`src/rtl/gate_bist_pkg.sv`:
```
// -----------------------------------------------------------------------------
// gate_bist_pkg
// Shared definitions for the gate BIST controller:
//   - bist_state_e : controller state encoding (IDLE, RUN, DONE)
//   - default widths and Galois feedback polynomials
//   - galois_step() : one Galois shift step with parallel data injection,
//                     shared by the pattern LFSR, the MISR and the pass compare
// -----------------------------------------------------------------------------
package gate_bist_pkg;

    typedef enum logic [1:0] {
        ST_IDLE = 2'd0,
        ST_RUN  = 2'd1,
        ST_DONE = 2'd2
    } bist_state_e;

    localparam int DEF_IN_W  = 14;
    localparam int DEF_OUT_W = 10;
    localparam int DEF_CNT_W = 16;

    // x^14 + x^5 + x^3 + x + 1 (x^14 term implicit)
    localparam logic [DEF_IN_W-1:0]  DEF_LFSR_POLY = 14'h002B;
    // x^10 + x^3 + 1 (x^10 term implicit)
    localparam logic [DEF_OUT_W-1:0] DEF_MISR_POLY = 10'h009;

    // Widest register the step helper supports.
    localparam int GB_MAX_W = 32;

    // One Galois step of a `width`-bit register held in the low bits of cur:
    //   next[i] = cur[i-1] (0 for i=0) ^ (poly[i] & cur[width-1]) ^ data[i]
    // Bits at and above `width` are forced to zero.
    function automatic logic [GB_MAX_W-1:0] galois_step(
        input logic [GB_MAX_W-1:0] cur,
        input logic [GB_MAX_W-1:0] poly,
        input logic [GB_MAX_W-1:0] data,
        input int                  width
    );
        logic [GB_MAX_W-1:0] mask;
        logic [GB_MAX_W-1:0] shifted;
        mask    = (GB_MAX_W'(1) << width) - GB_MAX_W'(1);
        shifted = (cur << 1) & mask;
        if (((cur >> (width - 1)) & GB_MAX_W'(1)) != '0) begin
            shifted = shifted ^ poly;
        end
        return (shifted ^ data) & mask;
    endfunction

endpackage

```
`src/rtl/gate_bist_lfsr.sv`:
```
// -----------------------------------------------------------------------------
// gate_bist_lfsr
// Galois shift register with synchronous load and a parallel data input.
// With data_i tied to zero it is a pattern LFSR; fed with a circuit response
// it is a MISR.
//
// Ports
//   clk         in   clock, rising edge
//   rst_n       in   async active-low reset, clears the register
//   load_i      in   load load_val_i this cycle (wins over step_i)
//   load_val_i  in   WIDTH  value to load
//   step_i      in   advance one Galois step, XOR-ing in data_i
//   data_i      in   WIDTH  parallel data absorbed on a step
//   state_o     out  WIDTH  current register contents
// -----------------------------------------------------------------------------
module gate_bist_lfsr
    import gate_bist_pkg::*;
#(
    parameter int               WIDTH = DEF_IN_W,
    parameter logic [WIDTH-1:0] POLY  = WIDTH'(DEF_LFSR_POLY)
) (
    input  logic             clk,
    input  logic             rst_n,
    input  logic             load_i,
    input  logic [WIDTH-1:0] load_val_i,
    input  logic             step_i,
    input  logic [WIDTH-1:0] data_i,
    output logic [WIDTH-1:0] state_o
);

    logic [WIDTH-1:0] state_q;
    logic [WIDTH-1:0] state_d;
    logic [WIDTH-1:0] step_val;

    assign step_val = WIDTH'(galois_step(GB_MAX_W'(state_q), GB_MAX_W'(POLY),
                                         GB_MAX_W'(data_i), WIDTH));

    // NOTE: state_d gets a default before any branch so no path leaves it
    // unassigned; otherwise synthesis would infer a latch.
    always_comb begin
        state_d = state_q;
        if (load_i) begin
            state_d = load_val_i;
        end else if (step_i) begin
            state_d = step_val;
        end
    end

    // NOTE: non-blocking assignment for all clocked state so every flop samples
    // the pre-edge values, independent of block evaluation order.
    always_ff @(posedge clk or negedge rst_n) begin
        if (!rst_n) begin
            state_q <= '0;
        end else begin
            state_q <= state_d;
        end
    end

    assign state_o = state_q;

endmodule

```
`src/rtl/gate_bist_ctrl.sv`:
```
// -----------------------------------------------------------------------------
// gate_bist_ctrl
// Logic BIST controller for a combinational gate model. A run drives pat_count
// pseudo-random patterns from a Galois LFSR into the model, compacts each
// response into a MISR, and on completion compares the signature to golden.
//
// Ports
//   clk          in   clock, rising edge
//   rst_n        in   async active-low reset
//   start        in   begin a run (accepted in IDLE or DONE only)
//   abort        in   terminate a run (accepted in RUN only)
//   pat_count    in   CNT_W  number of patterns to apply
//   seed         in   IN_W   LFSR start value (0 is replaced by 1)
//   golden       in   OUT_W  expected signature
//   resp_in      in   OUT_W  combinational response of the model to pattern_out
//   pattern_out  out  IN_W   registered stimulus to the model
//   busy         out  high in RUN
//   done         out  high in DONE
//   pass         out  signature == golden, valid while done is high
//   signature    out  OUT_W  MISR contents
// -----------------------------------------------------------------------------
module gate_bist_ctrl
    import gate_bist_pkg::*;
#(
    parameter int               IN_W      = DEF_IN_W,
    parameter int               OUT_W     = DEF_OUT_W,
    parameter int               CNT_W     = DEF_CNT_W,
    parameter logic [IN_W-1:0]  LFSR_POLY = IN_W'(DEF_LFSR_POLY),
    parameter logic [OUT_W-1:0] MISR_POLY = OUT_W'(DEF_MISR_POLY)
) (
    input  logic             clk,
    input  logic             rst_n,
    input  logic             start,
    input  logic             abort,
    input  logic [CNT_W-1:0] pat_count,
    input  logic [IN_W-1:0]  seed,
    input  logic [OUT_W-1:0] golden,
    input  logic [OUT_W-1:0] resp_in,
    output logic [IN_W-1:0]  pattern_out,
    output logic             busy,
    output logic             done,
    output logic             pass,
    output logic [OUT_W-1:0] signature
);

    bist_state_e      state_q, state_d;
    logic [CNT_W-1:0] cnt_q, cnt_d;
    logic             pass_q, pass_d;

    logic             lfsr_load, lfsr_step;
    logic             misr_load, misr_step;
    logic [IN_W-1:0]  lfsr_seed;
    logic [OUT_W-1:0] misr_absorb;

    // An all-zero state would lock the LFSR, so a zero seed starts at 1.
    assign lfsr_seed = (seed == '0) ? IN_W'(1) : seed;

    // Value the MISR takes if it absorbs resp_in this cycle; used to register
    // pass on the same edge that the final absorb lands.
    assign misr_absorb = OUT_W'(galois_step(GB_MAX_W'(signature), GB_MAX_W'(MISR_POLY),
                                            GB_MAX_W'(resp_in), OUT_W));

    always_comb begin
        state_d   = state_q;
        cnt_d     = cnt_q;
        pass_d    = pass_q;
        lfsr_load = 1'b0;
        lfsr_step = 1'b0;
        misr_load = 1'b0;
        misr_step = 1'b0;

        case (state_q)
            ST_IDLE, ST_DONE: begin
                if (start) begin
                    misr_load = 1'b1;
                    if (pat_count != '0) begin
                        lfsr_load = 1'b1;
                        cnt_d     = pat_count;
                        pass_d    = 1'b0;
                        state_d   = ST_RUN;
                    end else begin
                        // Empty run: signature stays cleared, so it matches
                        // only a zero golden.
                        pass_d  = (golden == '0);
                        state_d = ST_DONE;
                    end
                end
            end

            ST_RUN: begin
                if (abort) begin
                    // Drop this cycle's response; the MISR keeps the partial value.
                    state_d = ST_IDLE;
                end else begin
                    lfsr_step = 1'b1;
                    misr_step = 1'b1;
                    cnt_d     = cnt_q - CNT_W'(1);
                    if (cnt_q == CNT_W'(1)) begin
                        pass_d  = (misr_absorb == golden);
                        state_d = ST_DONE;
                    end
                end
            end

            default: begin
                state_d = ST_IDLE;
            end
        endcase
    end

    always_ff @(posedge clk or negedge rst_n) begin
        if (!rst_n) begin
            state_q <= ST_IDLE;
            cnt_q   <= '0;
            pass_q  <= 1'b0;
        end else begin
            state_q <= state_d;
            cnt_q   <= cnt_d;
            pass_q  <= pass_d;
        end
    end

    gate_bist_lfsr #(
        .WIDTH (IN_W),
        .POLY  (LFSR_POLY)
    ) u_pattern_lfsr (
        .clk        (clk),
        .rst_n      (rst_n),
        .load_i     (lfsr_load),
        .load_val_i (lfsr_seed),
        .step_i     (lfsr_step),
        .data_i     ('0),
        .state_o    (pattern_out)
    );

    gate_bist_lfsr #(
        .WIDTH (OUT_W),
        .POLY  (MISR_POLY)
    ) u_misr (
        .clk        (clk),
        .rst_n      (rst_n),
        .load_i     (misr_load),
        .load_val_i ('0),
        .step_i     (misr_step),
        .data_i     (resp_in),
        .state_o    (signature)
    );

    assign busy = (state_q == ST_RUN);
    assign done = (state_q == ST_DONE);
    assign pass = pass_q;

endmodule

```
`config.mk`:
```
export PLATFORM = asap7
export DESIGN_NAME = gate_bist_ctrl
export DESIGN_NICKNAME = d
export VERILOG_FILES = /design/src/rtl/gate_bist_pkg.sv /design/src/rtl/gate_bist_lfsr.sv /design/src/rtl/gate_bist_ctrl.sv
export SDC_FILE = /design/constraint.sdc
export NUM_CORES = 1
export LEC_CHECK = 0
export ABC_CLOCK_PERIOD_IN_PS = 680
export BUFFER_PORTS_ARGS = -buffer_cell BUFx4_ASAP7_75t_R
export CAP_MARGIN = 10
export CELL_PAD_IN_SITES_DETAIL_PLACEMENT = 1
export CELL_PAD_IN_SITES_GLOBAL_PLACEMENT = 1
export CORE_MARGIN = 3
export CORE_UTILIZATION = 46
export CORNER = WC
export CTS_CLUSTER_DIAMETER = 8
export DETAILED_ROUTE_END_ITERATION = 16
export GPL_TIMING_DRIVEN = 1
export PLACE_DENSITY = 0.88
export RECOVER_POWER = 50
export REMOVE_ABC_BUFFERS = 1
export SLEW_MARGIN = 20
export SYNTH_ARGS = -nofsm -noshare
export SYNTH_HDL_FRONTEND = slang
export SYNTH_SLANG_ARGS = --single-unit
```
`constraint.sdc`:
```
# times in ps, capacitances in fF
create_clock -name clk -period 680 [get_ports clk]
set_input_delay 136 -clock clk [delete_from_list [all_inputs] [get_ports clk]]
set_output_delay 136 -clock clk [all_outputs]
set_load 5 [all_outputs]
```
* Word level (Yosys, flattened, before mapping) *
Index checks and enable logic that the tools add are counted.

storage, ports and cells
  input bits = 54
  word-level logic and storage cells = 57
  bits in registers = 43
  output and inout port bits = 27

cells by class
  add/sub/neg operators = 1
  bitwise logic cells = 3
  eq/ne operators = 9
  reductions and logical operators = 11
  multiplexer cells = 28

operators by type and width
  kind                     number
  $mux W16                 3
  $mux W14                 3
  $pmux W16 S2             1
  $mux W10                 2
  $eq A16 B1 Y1 const B    1
  $reduce_bool A16 Y1      1
  $sub A16 B1 Y16 const B  1
  $logic_not A14 Y1        1
  $mux W1                  11
  $eq A10 B10 Y1           1
  $logic_not A10 Y1        1
  $xor A10 B10 Y10         1
  $mux W2                  4
  $reduce_and A4 Y1        2
  $mux W6                  1
  $ne A2 B2 Y1 const B     3
  $reduce_bool A2 Y1       3
  $mux W4                  1
  $not A4 Y4               1
  $pmux W2 S2              1
  $ne A3 B2 Y1 const B     1
  $eq A2 B1 Y1 const B     1
  $eq A2 B2 Y1 const B     1
  $logic_not A2 Y1         1
  5 further kinds          5

* Longest topological paths before layout *
  depth after elaboration = 7
  mapped depth = 7

* Hierarchy *
Synthesis repeated with hierarchy kept, for this count alone.

unflattened totals
  cell total of the unflattened synthesis = 350
  area, all modules = 48.960 um^2

modules (own cells, without submodules)
  module                           seq. area each (um^2)  cells an instance  instances  area each (um^2)
  gate_bist_ctrl                   7.203                  181                1          24.319
  gate_bist_lfsr (u_pattern_lfsr)  5.307                  101                1          14.857
  gate_bist_lfsr (u_misr)          3.791                  68                 1          9.783

* Least setup slack after synthesis *
No wires, ideal clock.

  path type = input -> register
  from = in pat_count[4]
  to = reg pass_q (netlist: pass)
  slack = 212.2 ps
  cell stages on the path = 6
  data arrival time = 428.5 ps
  setup time = 39.3 ps
  path buffers = 1
  path through = OR4x1 > OR4x1 > BUFx6f > OR5x1 > OA211x2 > AOI22x1

between the ends
  word-level cells in the longest chain between the ends = 4

RTL lines
  item                    line                   source
  start: declaration      gate_bist_ctrl.sv:35   input logic [CNT_W-1:0] pat_count,
  $reduce_bool A16 Y1     gate_bist_ctrl.sv:76   if (pat_count != '0) begin
  $mux W1                 gate_bist_ctrl.sv:76
  $mux W1                 gate_bist_ctrl.sv:74   if (start) begin
  $pmux W1 S2             gate_bist_ctrl.sv:72   case (state_q)
  end signal: assignment  gate_bist_ctrl.sv:119  pass_q <= pass_d;
  end: declaration        gate_bist_ctrl.sv:48   logic pass_q, pass_d;

Every way passes these cells. The select of a mux whose other input is x is not followed.
A chain may end at the register's enable or synchronous reset.

* Worst setup path in the final report *
  from = reg state_q[0]
  to = out busy

between the ends
  word-level cells in the longest chain between the ends = 1

RTL lines
  item                      line                   source
  start: declaration        gate_bist_ctrl.sv:46   bist_state_e state_q, state_d;
  start signal: assignment  gate_bist_ctrl.sv:117  state_q <= state_d;
  $eq A2 B1 Y1              gate_bist_ctrl.sv:149  assign busy = (state_q == ST_RUN);
  end: declaration          gate_bist_ctrl.sv:40   output logic busy,

Every way passes these cells.

==> summary.md <==
| Metric | Value |
|---|---|
| Pre-antenna DRT Iters | `4` |
| Root Driver | `BUFx2` |
| Drt wl/cell | `2.46 um` |
| Fraction of the mapped netlist area in simple logic gates | `0.149` |
| Syn Inst Count | `between 200 and 300` |
| CP Launch Point | `state_q[0]` |
| Antenna Cells | `0` |
| Core Box Area | `86.3 um^2` |
| YS warnings | `1` |
| Layout area overhead | `28.4%` |
| Largest stage delay on the critical path | `between 100 and 150 ps` |
| CTS resizes | `0` |
| Dpl ws | `131 ps` |
| Status | `finished, final reports clean` |
| Vias in the first global route | `3272` |
| Die area | `238 um^2` |
| Crit path time final | `569 ps` |
| Data required, critical path | `around 540 ps` |
| Max rail drop VDD | `roughly 1.4 mV` |
| Adder-cell share of the synthesized area | `0` |
| Routed wire length | `about 1.2 mm` |
| Antenna-violating nets left | `0` |
| WL M3 | `551 um` |
| Main flop type after synthesis | `DFFASRHQNx1` |
| Post-synthesis sequential element count | `between 40 and 50` |
| Detail Route M4 WL | `124 um` |
| Die Y | `15.4 um` |
| Slew @ Worst Pin | `roughly 300 ps` |
| Final clock skew | `roughly 11 ps` |
| Via count | `around 3400` |
| Seq/Total Area, Yosys | `0.398` |
| Hold Crit Start | `abort` |
| Top delay family on crit path | `buffers and inverters` |
| Complex-gate fraction of the synthesized area | `0.287` |
| CP Capture Point | `busy` |
| Cell variety after synth | `30` |
| Slew Limit Headroom | `0.0702` |
| Flop2flop setup slack | `~170 ps` |
| H-Tree Level Count | `2` |
| DP HPWL | `965 um` |
| Die width | `15.4 um` |
| GRT Total Usage | `0.0593` |
| Starting Density | `0.475` |
| Drt drc | `0` |
| PD cells | `approximately 5300 mW/mm^2` |
| Reg-to-reg critical path endpoint | `cnt_q[10]` |
| WL M2 | `around 400 um` |
| Setup_tns | `0 ps` |
| First-pass GRT wire length | `1.83 mm` |
| GPL Wtd Cong | `between 0.5 and 0.6` |
| Nets@finish | `468` |
| Worst path most repeated cell | `INVx1` |
| Cell depth of the worst setup path | `4` |
| DR iter-0 viols | `85` |
| Final critical-path share of the clock period | `0.837` |
| Critical path endpoint category | `output port` |
| Slew Limit Fails | `0` |
| Port bufs | `80` |
| Static Leak | `a little over 500 nW` |
| Worst Path Arrival | `around 430 ps` |
| Clock Sinks | `43` |
| Clk Latency, worst-skew pair | `between 80 and 90 ps` |
| Ports | `81` |
| Max clock buf depth | `2` |
| MaxCap Viol Count | `0` |
| Max Fclk | `1760 MHz` |
| Share of layout cells above drive strength 1 | `0.354` |
| Synth Cell Area | `41.0 um^2` |
| Xor and xnor area share after synthesis | `0.0822` |
| Reg2reg path depth | `7` |
| Critical path class | `register to output port` |
| Largest net degree at the start of global routing | `44` |
| CTS tree | `done` |
| Setup Viol. Count Final | `0` |
| Setup Buffers After CTS | `0` |
| Mean number of vias per cell | `roughly 7` |
| Cts bufs inserted | `5` |
| Cell row count | `34` |
| Ys async rst share | `1.00` |
| R2R Path Start | `state_q[0]` |
| Crit Path Max Fanout | `9` |
| Cts hold-fix bufs | `0` |
| Main combinational cell family by area after synthesis | `compound AO/OA/AOI/OAI gates` |
| Reg clk slew, reported paths | `between 60 and 70 ps` |
| PnR worst setup slack | `111 ps` |
| Startpoint Class | `register` |
| CP max-delay cell | `DFFASRHQNx1` |
| Syn_area_per_cell | `approximately 0.14 um^2` |
| Final Hold Fails | `0` |
| GR Overflow Total | `0` |
| Min-Delay Path Class | `input port to register` |
| Cell Chain, Critical Path | `INVx1, NAND2x1, INVx1, BUFx4` |
| WP buf/inv | `3` |
| Unrepaired setup endpoints after global routing | `no` |
## metal layers
| layer | GRT usage | part of all wire |
|---|---|---|
| M5 | 0.0327 | 0.087 |
| M3 | 0.114 | 0.46 |
| M6 | 0 | 0 |
| M2 | 0.116 | 0.34 |
| M7 | 0 | 0 |
| M4 | 0.0276 | 0.10 |
## logic make-up after synthesis
| logic type | Yosys count |
|---|---|
| AOI/OAI and AO/OA | 105 |
| and+or+nand+nor | 65 |
| buffers and inverters | 61 |
| DFF | 43 |
| xor gates and xnor gates | 21 |
| other | 1 |
## placed cells by master, fill, tap and decap left out, types with 9 or more instances in the layout
cell         count
AND2x2           9
AND3x1          11
AO21x1          27
AO32x1          12
AOI21x1         10
BUFx2           11
BUFx4           79
DFFASRHQNx1     43
INVx1           44
OA21x2          14
OAI21x1         18
OR4x1           13
TIEHIx1         43
XNOR2x2         10
XOR2x2          11
## through the flow
stage / hold WS [ps] / cell area, um^2 / utilization / power, mW / cells
after floorplan: 79.7 / 41.3 / - / 0.206 / 321
after global placement: 83.6 / 52.0 / 0.603 / 0.247 / 475
after detailed placement: 84.0 / 52.0 / 0.603 / 0.250 / 475
after CTS: 54.4 / 52.6 / 0.610 / 0.279 / 483
after global routing: 52.8 / 52.6 / 0.610 / 0.289 / 483
final: 60.8 / 52.6 / 0.610 / 0.277 / 483
## synthesized netlist by cell type (5+ instances only)
| cell | number | share of area |
|---|---|---|
| OA21x2 | 14 | 0.035 |
| OR3x1 | 8 | 0.017 |
| XNOR2x2 | 10 | 0.039 |
| AOI21x1 | 10 | 0.028 |
| DFFASRHQNx1 | 43 | 0.40 |
| AND4x1 | 5 | 0.012 |
| BUFx2 | 13 | 0.023 |
| XOR2x2 | 11 | 0.043 |
| AO32x1 | 12 | 0.034 |
| OAI21x1 | 18 | 0.051 |
| AND2x2 | 9 | 0.019 |
| OR4x1 | 13 | 0.032 |
| NOR2x1 | 6 | 0.013 |
| AOI22x1 | 7 | 0.025 |
| AO21x1 | 27 | 0.058 |
| AND3x1 | 11 | 0.023 |
| OA211x2 | 5 | 0.014 |
| INVx1 | 44 | 0.047 |
| NAND2x1 | 6 | 0.013 |
| OAI22x1 | 7 | 0.025 |
## final cells by class
class / count / area (um^2)
timing repair buffer: 86 / 8.65
fill: 667 / 33.6
tap: 68 / 1.98
clock inverter: 3 / 0.292
inverter: 44 / 1.92
sequential: 43 / 16.3
multi-input combinational: 191 / 21.2
tie: 43 / 1.88
clock buffer: 5 / 0.365
## sequential cells by signal (all words and copies together) (netlist names)
| signal | count |
|---|---|
| state_q | 2 |
| cnt_q | 16 |
| u_misr.state_o | 10 |
| pass | 1 |
| u_pattern_lfsr.state_o | 14 |
## where the power goes
part / switching, mW / internal [mW] / leakage [nW]
sequential: 0.0206 / 0.0821 / 102
combinational: 0.0737 / 0.0708 / 400
clock: 0.0216 / 0.00823 / 9.66
total: 0.116 / 0.161 / 512
## worst min path at each step
stage / slack [ps] / endpoint / depth (start not counted)
after floorplan: 80 / pass / 1
after global placement: 84 / pass / 1
after detailed placement: 84 / pass / 1
after CTS: 54 / state_q[0] / 2
after global routing: 53 / state_q[0] / 2
final: 61 / state_q[0] / 2
(Power assumes the default switching activity.)
